==> src/rtl/btn_pkg.sv <==
// Shared types and helpers for the button event front end.
package btn_pkg;

    typedef enum logic {IDLE, OFFER} arb_state_t;

    localparam int SYNC_STAGES = 2;
    localparam int MAX_BUTTONS = 16;

    // First set bit strictly after ptr, wrapping at n-1 -> 0; ptr itself is checked last.
    function automatic logic [3:0] next_rr_index(
        input logic [MAX_BUTTONS-1:0] pend,
        input logic [3:0]             ptr,
        input int unsigned            n
    );
        logic [3:0]             pick;
        logic                   found;
        logic [4:0]             cand;
        logic [MAX_BUTTONS-1:0] shifted;
        pick  = ptr;
        found = 1'b0;
        for (int unsigned k = 1; k <= MAX_BUTTONS; k++) begin
            cand = {1'b0, ptr} + 5'(k);
            if (cand >= 5'(n)) begin
                cand = cand - 5'(n);
            end
            shifted = pend >> cand;
            if (!found && (k <= n) && shifted[0]) begin
                pick  = cand[3:0];
                found = 1'b1;
            end
        end
        return pick;
    endfunction

endpackage

==> src/rtl/btn_debounce_ch.sv <==
// One button channel: 2-flop synchronizer, debounce counter and change strobe.
// Optional auto-repeat timer when BTN_AUTOREPEAT_EN is defined.
module btn_debounce_ch
    import btn_pkg::*;
#(
    parameter int DEBOUNCE_CYCLES = 4,
    parameter int REPEAT_DELAY    = 1000,
    parameter int REPEAT_PERIOD   = 250
) (
    input  logic i_Clk,
    input  logic i_Rst_n,
    input  logic i_Raw,
    output logic o_Stable,
    output logic o_Change,
    output logic o_Level
);

    localparam int CNT_W = $clog2(DEBOUNCE_CYCLES + 1);

    logic [SYNC_STAGES-1:0] sync_q;
    logic                   sync;
    logic [CNT_W-1:0]       cnt;
    logic                   edge_chg;

    assign sync     = sync_q[SYNC_STAGES-1];
    // Strobe is combinational so the arbiter captures it on the same edge stable flips.
    assign edge_chg = (sync != o_Stable) && (cnt == CNT_W'(DEBOUNCE_CYCLES - 1));

    always_ff @(posedge i_Clk or negedge i_Rst_n) begin
        if (!i_Rst_n) begin
            sync_q   <= '0;
            cnt      <= '0;
            o_Stable <= 1'b0;
        end else begin
            sync_q <= {sync_q[SYNC_STAGES-2:0], i_Raw};
            if (sync == o_Stable) begin
                cnt <= '0;
            end else if (edge_chg) begin
                o_Stable <= sync;
                cnt      <= '0;
            end else begin
                cnt <= cnt + CNT_W'(1);
            end
        end
    end

`ifdef BTN_AUTOREPEAT_EN
    localparam int RPT_MAX = (REPEAT_DELAY > REPEAT_PERIOD) ? REPEAT_DELAY : REPEAT_PERIOD;
    localparam int RPT_W   = $clog2(RPT_MAX + 1);

    logic [RPT_W-1:0] rpt_cnt;
    logic [RPT_W-1:0] rpt_limit;
    logic             rpt_first;
    logic             rpt_fire;

    assign rpt_limit = rpt_first ? RPT_W'(REPEAT_DELAY - 1) : RPT_W'(REPEAT_PERIOD - 1);
    assign rpt_fire  = o_Stable && (rpt_cnt == rpt_limit);

    always_ff @(posedge i_Clk or negedge i_Rst_n) begin
        if (!i_Rst_n) begin
            rpt_cnt   <= '0;
            rpt_first <= 1'b1;
        end else if (!o_Stable) begin
            rpt_cnt   <= '0;
            rpt_first <= 1'b1;
        end else if (rpt_fire) begin
            rpt_cnt   <= '0;
            rpt_first <= 1'b0;
        end else begin
            rpt_cnt <= rpt_cnt + RPT_W'(1);
        end
    end

    // A release landing on a repeat tick reports the release.
    assign o_Change = edge_chg | rpt_fire;
    assign o_Level  = edge_chg ? sync : 1'b1;
`else
    assign o_Change = edge_chg;
    assign o_Level  = sync;
`endif

endmodule

==> src/rtl/button_event_arbiter.sv <==
// Debounced button front end with one pending event per button and round-robin valid/ready output.
// Auto-repeat events are generated when BTN_AUTOREPEAT_EN is defined.
module button_event_arbiter
    import btn_pkg::*;
#(
    parameter int NUM_BUTTONS     = 4,
    parameter int DEBOUNCE_CYCLES = 4,
    parameter int REPEAT_DELAY    = 1000,
    parameter int REPEAT_PERIOD   = 250,
    parameter int IDX_W           = $clog2(NUM_BUTTONS)
) (
    input  logic                   i_Clk,
    input  logic                   i_Rst_n,
    input  logic [NUM_BUTTONS-1:0] i_Buttons,
    output logic [NUM_BUTTONS-1:0] o_Stable,
    output logic                   o_Event_Valid,
    input  logic                   i_Event_Ready,
    output logic [IDX_W-1:0]       o_Event_Idx,
    output logic                   o_Event_Press,
    output logic                   o_Overflow
);

    arb_state_t             state;
    logic [NUM_BUTTONS-1:0] change;
    logic [NUM_BUTTONS-1:0] level;
    logic [NUM_BUTTONS-1:0] pend;
    logic [NUM_BUTTONS-1:0] ptype;
    logic [NUM_BUTTONS-1:0] pend_next;
    logic [NUM_BUTTONS-1:0] ptype_next;
    logic [NUM_BUTTONS-1:0] grant_mask;
    logic [IDX_W-1:0]       rr_ptr;
    logic [IDX_W-1:0]       grant_idx;
    logic                   grant_en;
    logic                   ovf_hit;

    for (genvar g = 0; g < NUM_BUTTONS; g++) begin : g_ch
        btn_debounce_ch #(
            .DEBOUNCE_CYCLES (DEBOUNCE_CYCLES),
            .REPEAT_DELAY    (REPEAT_DELAY),
            .REPEAT_PERIOD   (REPEAT_PERIOD)
        ) u_ch (
            .i_Clk    (i_Clk),
            .i_Rst_n  (i_Rst_n),
            .i_Raw    (i_Buttons[g]),
            .o_Stable (o_Stable[g]),
            .o_Change (change[g]),
            .o_Level  (level[g])
        );
    end

    // A new change on the granted index wins over the grant's clear.
    always_comb begin
        grant_idx  = IDX_W'(next_rr_index(MAX_BUTTONS'(pend), 4'(rr_ptr), NUM_BUTTONS));
        grant_en   = (state == IDLE) && (|pend);
        grant_mask = grant_en ? (NUM_BUTTONS'(1) << grant_idx) : '0;
        pend_next  = (pend & ~grant_mask) | change;
        ovf_hit    = |(pend & ~grant_mask & change);
        ptype_next = ptype;
        for (int unsigned i = 0; i < NUM_BUTTONS; i++) begin
            if (change[i]) begin
                ptype_next[i] = level[i];
            end
        end
    end

    always_ff @(posedge i_Clk or negedge i_Rst_n) begin
        if (!i_Rst_n) begin
            state         <= IDLE;
            pend          <= '0;
            ptype         <= '0;
            rr_ptr        <= '0;
            o_Event_Valid <= 1'b0;
            o_Event_Idx   <= '0;
            o_Event_Press <= 1'b0;
            o_Overflow    <= 1'b0;
        end else begin
            pend  <= pend_next;
            ptype <= ptype_next;
            if (ovf_hit) begin
                o_Overflow <= 1'b1;
            end
            case (state)
                IDLE: begin
                    if (grant_en) begin
                        o_Event_Idx   <= grant_idx;
                        o_Event_Press <= ptype[grant_idx];
                        rr_ptr        <= grant_idx;
                        o_Event_Valid <= 1'b1;
                        state         <= OFFER;
                    end
                end
                OFFER: begin
                    if (i_Event_Ready) begin
                        o_Event_Valid <= 1'b0;
                        state         <= IDLE;
                    end
                end
                default: state <= IDLE;
            endcase
        end
    end

endmodule

==> config.mk <==
export PLATFORM = ihp-sg13g2
export DESIGN_NAME = button_event_arbiter
export DESIGN_NICKNAME = d
export VERILOG_FILES = /design/src/rtl/btn_pkg.sv /design/src/rtl/btn_debounce_ch.sv /design/src/rtl/button_event_arbiter.sv
export SDC_FILE = /design/constraint.sdc
export NUM_CORES = 1
export LEC_CHECK = 0
export ABC_AREA = 1
export BUFFER_PORTS_ARGS = -buffer_cell sg13g2_buf_2
export CAP_MARGIN = 0
export CORE_MARGIN = 18
export CORE_UTILIZATION = 45
export CTS_BUF_LIST = sg13g2_buf_2 sg13g2_buf_4 sg13g2_buf_8
export CTS_CLUSTER_SIZE = 5
export DETAILED_ROUTE_END_ITERATION = 8
export PLACE_DENSITY_LB_ADDON = 0.3
export SYNTH_ARGS = -nofsm -noshare
export SYNTH_HDL_FRONTEND = slang
export SYNTH_SLANG_ARGS = --single-unit
==> constraint.sdc <==
create_clock -name i_Clk -period 1.8 [get_ports i_Clk]
set_clock_uncertainty 0.15 [all_clocks]
set_input_delay 0.36 -clock i_Clk [delete_from_list [all_inputs] [get_ports i_Clk]]
set_output_delay 0.36 -clock i_Clk [all_outputs]
set_load 0.02 [all_outputs]
==> results.py, run 1 <==
metrics = {
    "status": {
        "run_status": "completed",
    },
    "worst_setup_path": {
        "cp_max_fo": 8,
        "critical_path_arrival_ns": 1.65,
        "required_ns": 1.75,
        "endpoint_kind": "flip-flop",
        "worstPathCellList": "buf_1, nor2_1, nor2_1, nand2_1, nand2_1, nand2_2, nand2_2, nor2b_2, nand3_1, nand3_1, nand2_2, nor2b_2, nand2_2",
        "cp-startpoint": "rr_ptr[0]$_DFFE_PN0P_",
        "path_class": "flip-flop to flip-flop",
        "cpMostUsedCell": "nand2_2",
        "crit_path_max_incr_delay_ns": 0.23,
        "startpoint_type": "flip-flop",
        "r2r-start": "rr_ptr[0]$_DFFE_PN0P_",
        "critPathSlowestCell": "buf_1",
    },
    "finish": {
        "diodes": 0,
        "fin_nets": 202,
        "layout_commonest_cell": "dfrbpq_1",
        "drive_above_1_share": 0.221,
        "final_cell_mix": "dfrbpq_1, inv_1, nand2_1",
        "area_delta_synth_final_pct": 9.42,
    },
    "grt": {
        "grt_antenna_before_repair": 0,
        "grtUsageTotal": 0.0444,
        "grt_pass1_vias": 1148,
        "grt_pass1_wl_um": 6750,
        "grt_max_degree": 9,
        "overflow": 0,
        "grtUsagemetal2": 0.122,
        "grtUsagemetal4": 0,
        "top_usage_layer": "Metal2",
        "use_metal3": 0.0634,
    },
    "timing": {
        "tightest_slew_ns": 0.234,
        "drv_fanout": 0,
        "rsz0062_at_grt": "no",
        "slew_headroom": 0.907,
        "setup_viol": 0,
        "hold_viol": 0,
        "max_clock_freq_ghz": 0.589,
        "finalMaxSlewViolations": 0,
        "fin_tns_setup_ns": 0,
        "min_period_ns": 1.70,
        "timing.final.crit_share": 0.943,
    },
    "floorplanning": {
        "core_area_mm2": 0.00599,
        "nWellTaps": 0,
        "die-area_mm2": 0.0134,
        "die_h_um": 116,
        "floorplan.initialDensity": 0.479,
        "die_w_um": 116,
        "rows": 20,
        "io_pins": 16,
    },
    "drt": {
        "drt_pass1_iterations": 4,
        "postRouteAntennaNets": 0,
        "routed_via_density": 5.63,
        "wl_um": 4000,
        "metal3WireLength_um": 1560,
        "drt_iter0_drc": 85,
        "dr_wl_metal4_um": 78,
        "wl_per_cell_um": 20.1,
        "post-route-drc-count": 0,
        "vias": 1121,
        "metal2_length_um": 2360,
    },
    "synth": {
        "yosys-top-cells-area": "dfrbpq_1, nand2_1, nor2_1",
        "synth_cell_type_count": 24,
        "synth_area_mm2": 0.00287,
        "synth_nets": 175,
        "syn_avg_cell_area_um2": 17.1,
        "post-synth-top-area-cell": "dfrbpq_1",
        "synth_cells": 168,
        "ys_ff_latch": 34,
        "yosys_warnings": 1,
        "synth_top_area_frac": 0.580,
        "yosysSeqAreaShare": 0.580,
    },
    "clocking": {
        "cts_buffers": 9,
        "clockBufferDepth": 2,
        "cts_sinks": 34,
        "cts_tree": "built",
        "cts_max_level": 3,
        "clock_latency_ns": 0.22,
        "cts_setup_buffers": 0,
        "ctsResizeCount": 0,
        "hold_buffers": 0,
        "ctsRootBufferMaster": "buf_4",
        "clkTransAtPathRegs_ns": 0.04,
    },
    "worst_hold_path": {
        "hp-start": "g_ch[1].u_ch.sync_q[0]$_DFF_PN0_",
        "hold_path_class": "flip-flop to flip-flop",
    },
    "placement": {
        "place.gp.congestion": 0.468,
        "hpwl_um": 3080,
        "io_buffer_count": 15,
    },
    "flow_run": {
        "cap_violations": 0,
    },
    "pwr": {
        "power.total_mw": 2.81,
        "leakagePower_nw": 193,
        "power_density_mw_per_mm2": 895,
        "vdd_drop_max_mv": 7.37,
    },
}
[cells by family after synthesis]
kind of cell    synth area share
simple gates               0.254
flops                      0.580
buf+inv                   0.0784
compound gates            0.0442
xor+xnor                  0.0303
mux                       0.0126
[worst paths after layout]
check                                                    to  slack, ns  cells past startpoint
min                        g_ch[1].u_ch.sync_q[1]$_DFF_PN0_       0.04                      0
min in group asynchronous     g_ch[3].u_ch.cnt[0]$_DFF_PN0_       0.18                      1
max                                  o_Overflow$_DFFE_PN0P_       0.10                     13
min reg2reg                g_ch[1].u_ch.sync_q[1]$_DFF_PN0_       0.04                      0
max in group asynchronous     g_ch[0].u_ch.cnt[1]$_DFF_PN0_       0.84                      3
max reg2reg                          o_Overflow$_DFFE_PN0P_       0.10                     13
[power by group]
part / total (mW) / internal [mW] / switching [mW]
logic: 1.00 / 0.377 / 0.624
registers: 1.44 / 1.34 / 0.106
clock network: 0.368 / 0.193 / 0.175
[synth_stat cells, drive strengths merged]
cell type	instances
dfrbpq	34
nand2	31
inv	25
nor2	23
nand3	12
nor3	9
o21ai	6
buf	5
xor2	5
a21oi	4
nor2b	3
a21o	2
and3	2
mux2	2
nand4	2
a22oi	1
nand2b	1
xnor2	1
[state kept, by name, summed over array words and instances (netlist names)]
signal              cells
o_Event_Press           1
rr_ptr                  2
state                   1
ptype                   3
pend                    4
g_ch.u_ch.cnt          12
g_ch.u_ch.sync_q        8
o_Event_Valid           1
o_Overflow              1
g_ch.u_ch.o_Stable      1
[worst max-delay path: cells and delay by family, from the launching register on]
family | cells | cell delay (ns)
and+or+nand+nor | 12 | 1.00
DFF | 1 | 0.20
buffers and inverters | 1 | 0.23
[per-layer routing]
metal	up-vias	share of wire
Metal5	-	0
Metal4	0	0.020
Metal3	16	0.39
Metal2	491	0.59
Metal1	614	-
[through the flow]
stage               utilization  instances  hold WS, ns  cell area, um2  setup WS (ns)
floorplan                     -        168       0.0336            2870          0.389
global placement          0.497        184       0.0343            2980          0.278
detailed placement        0.497        184       0.0342            2980          0.150
CTS                       0.525        199       0.0446            3140          0.106
global route              0.525        199       0.0495            3140       0.000930
finish                    0.525        199       0.0443            3140          0.102
[final cells by class]
| type | instances | area (um2) |
|---|---|---|
| Multi-Input combinational cell | 104 | 980 |
| Clock buffer | 9 | 131 |
| Inverter | 25 | 151 |
| Timing Repair Buffer | 21 | 181 |
| Fill cell | 332 | 2850 |
| Clock inverter | 6 | 32.7 |
| Sequential cell | 34 | 1670 |
(Power assumes the default switching activity.)
==> inputs of run 2 (changes only) <==
--- a/config.mk
+++ b/config.mk
@@ -14,6 +14,7 @@
 export CTS_CLUSTER_SIZE = 5
 export DETAILED_ROUTE_END_ITERATION = 8
 export PLACE_DENSITY_LB_ADDON = 0.3
+export SETUP_SLACK_MARGIN = 0.2
 export SYNTH_ARGS = -nofsm -noshare
 export SYNTH_HDL_FRONTEND = slang
 export SYNTH_SLANG_ARGS = --single-unit
==> results.py, run 2 (synthesized netlist as in run 1, its figures left out) <==
metrics = {
    "timing": {
        "rsz0062_at_grt": "no",
        "timing.final.crit_share": 0.830,
        "tightest_slew_ns": 0.217,
        "setup_viol": 0,
        "max_clock_freq_ghz": 0.669,
        "drv_fanout": 0,
        "min_period_ns": 1.49,
        "slew_headroom": 0.914,
        "hold_viol": 0,
        "whs_ns": 0.0443,
        "fin_tns_setup_ns": 0,
        "finalMaxSlewViolations": 0,
    },
    "clocking": {
        "cts_sinks": 34,
        "clockBufferDepth": 2,
        "clkTransAtPathRegs_ns": 0.04,
        "cts_buffers": 9,
        "ctsRootBufferMaster": "buf_4",
        "cts_max_level": 3,
        "clock_latency_ns": 0.22,
        "cts_tree": "built",
    },
    "grt": {
        "grtUsageTotal": 0.0444,
        "overflow": 0,
        "grt_antenna_before_repair": 0,
        "grt_max_degree": 9,
        "grt_pass1_wl_um": 6750,
        "grt_pass1_vias": 1148,
    },
    "finish": {
        "reg_top3": "g_ch.u_ch.cnt (12), g_ch.u_ch.sync_q (8), pend (4)",
        "largest_reg_flops": 12,
        "area_delta_synth_final_pct": 10.5,
        "postLayoutCellArea_mm2": 0.00317,
        "top_register": "g_ch.u_ch.cnt",
        "num-fill-cells": 332,
        "drive_above_1_share": 0.224,
        "final_cells": 201,
        "diodes": 0,
        "final_cell_mix": "dfrbpq_1, inv_1, nand2_1",
        "fin_nets": 204,
        "layout_commonest_cell": "dfrbpq_1",
    },
    "pwr": {
        "leakagePower_nw": 192,
        "power.total_mw": 2.85,
        "power_density_mw_per_mm2": 899,
        "vdd_drop_max_mv": 7.38,
    },
    "drt": {
        "drt_pass1_iterations": 4,
        "postRouteAntennaNets": 0,
        "vias": 1147,
        "wl_per_cell_um": 20.1,
        "drt_iter0_drc": 84,
        "post-route-drc-count": 0,
        "wl_um": 4050,
        "routed_via_density": 5.71,
    },
    "floorplanning": {
        "die_h_um": 116,
        "core_area_mm2": 0.00599,
        "die-area_mm2": 0.0134,
        "die_w_um": 116,
        "io_pins": 16,
        "nWellTaps": 0,
        "floorplan.initialDensity": 0.479,
        "rows": 20,
    },
    "worst_setup_path": {
        "critical_path_arrival_ns": 1.45,
        "path_class": "flip-flop to flip-flop",
        "reg2reg_slack_ns": 0.31,
        "reg2regPathDepth": 13,
        "cp_max_fo": 8,
        "required_ns": 1.75,
        "endpoint_kind": "flip-flop",
        "startpoint_type": "flip-flop",
    },
    "placement": {
        "placed_cell_area_mm2": 0.00298,
        "place.gp.congestion": 0.468,
        "placedCellCount": 184,
        "hpwl_um": 3080,
        "io_buffer_count": 15,
    },
    "flow_run": {
        "cap_violations": 0,
    },
    "status": {
        "run_status": "completed",
    },
    "worst_hold_path": {
        "hold_path_class": "flip-flop to flip-flop",
        "holdPathStages": 0,
    },
}
-- run 2: changes by cell type in the layout (fill, tap and decap cells not counted), sizes merged --
cell and delta:
buf +2
-- run 2: worst paths after layout --
kind                                             startpoint                          endpoint
setup / recovery                      rr_ptr[0]$_DFFE_PN0P_            o_Overflow$_DFFE_PN0P_
hold / removal             g_ch[1].u_ch.sync_q[0]$_DFF_PN0_  g_ch[1].u_ch.sync_q[1]$_DFF_PN0_
setup reg to reg                      rr_ptr[0]$_DFFE_PN0P_            o_Overflow$_DFFE_PN0P_
hold reg to reg            g_ch[1].u_ch.sync_q[0]$_DFF_PN0_  g_ch[1].u_ch.sync_q[1]$_DFF_PN0_
max in group asynchronous                           i_Rst_n     g_ch[0].u_ch.cnt[1]$_DFF_PN0_
min in group asynchronous                           i_Rst_n     g_ch[3].u_ch.cnt[0]$_DFF_PN0_
-- run 2: layout make-up --
class	instances	area (um2)	share of cell area
sequential	34	1670	0.525
multi-input combinational	104	980	0.309
timing repair buffer	23	212	0.0669
inverter	25	151	0.0475
clock inverter	6	32.7	0.0103
clock buffer	9	131	0.0412
-- run 2: power by group --
part | internal [mW] | total [mW] | switching, mW
Combinational | 0.407 | 1.04 | 0.631
Clock | 0.193 | 0.368 | 0.175
Sequential | 1.34 | 1.45 | 0.110
Total | 1.94 | 2.85 | 0.916
-- run 2: layer usage --
layer | vias to the layer above | GRT usage | routed length (um)
Metal5 | - | 0 | 0
Metal3 | 23 | 0.0634 | 1590
Metal1 | 620 | - | -
Metal4 | 0 | 0 | 108
Metal2 | 504 | 0.122 | 2350
-- run 2: worst max-delay path, stage by stage, from the launching register on --
cell and delay (ns):
dfrbpq_1 0.23, buf_8 0.12, nand2_1 0.08, nand2_2 0.07, nor2_2 0.04, nor2_2 0.10
nand2_2 0.06, nand2_2 0.04, nor2b_2 0.14, nand3_1 0.12, nand3_1 0.08, nand2_2 0.05
nor2b_2 0.06, nand2_2 0.04
-- run 2: timing repair --
| action | in CTS | in global routing |
|---|---|---|
| gates resized for setup | 1 | 2 |
| hold buffers | 0 | 0 |
| endpoints found under the setup margin | 2 | 2 |
| cloned | 0 | 0 |
| setup buffers | 0 | 2 |
| pin swaps | 0 | 1 |
-- run 2: stage by stage --
step                 util  setup slack (ns)
finish              0.530             0.306
global route        0.530             0.192
CTS                 0.525             0.201
detailed placement  0.497             0.150
global placement    0.497             0.278
floorplan               -             0.389
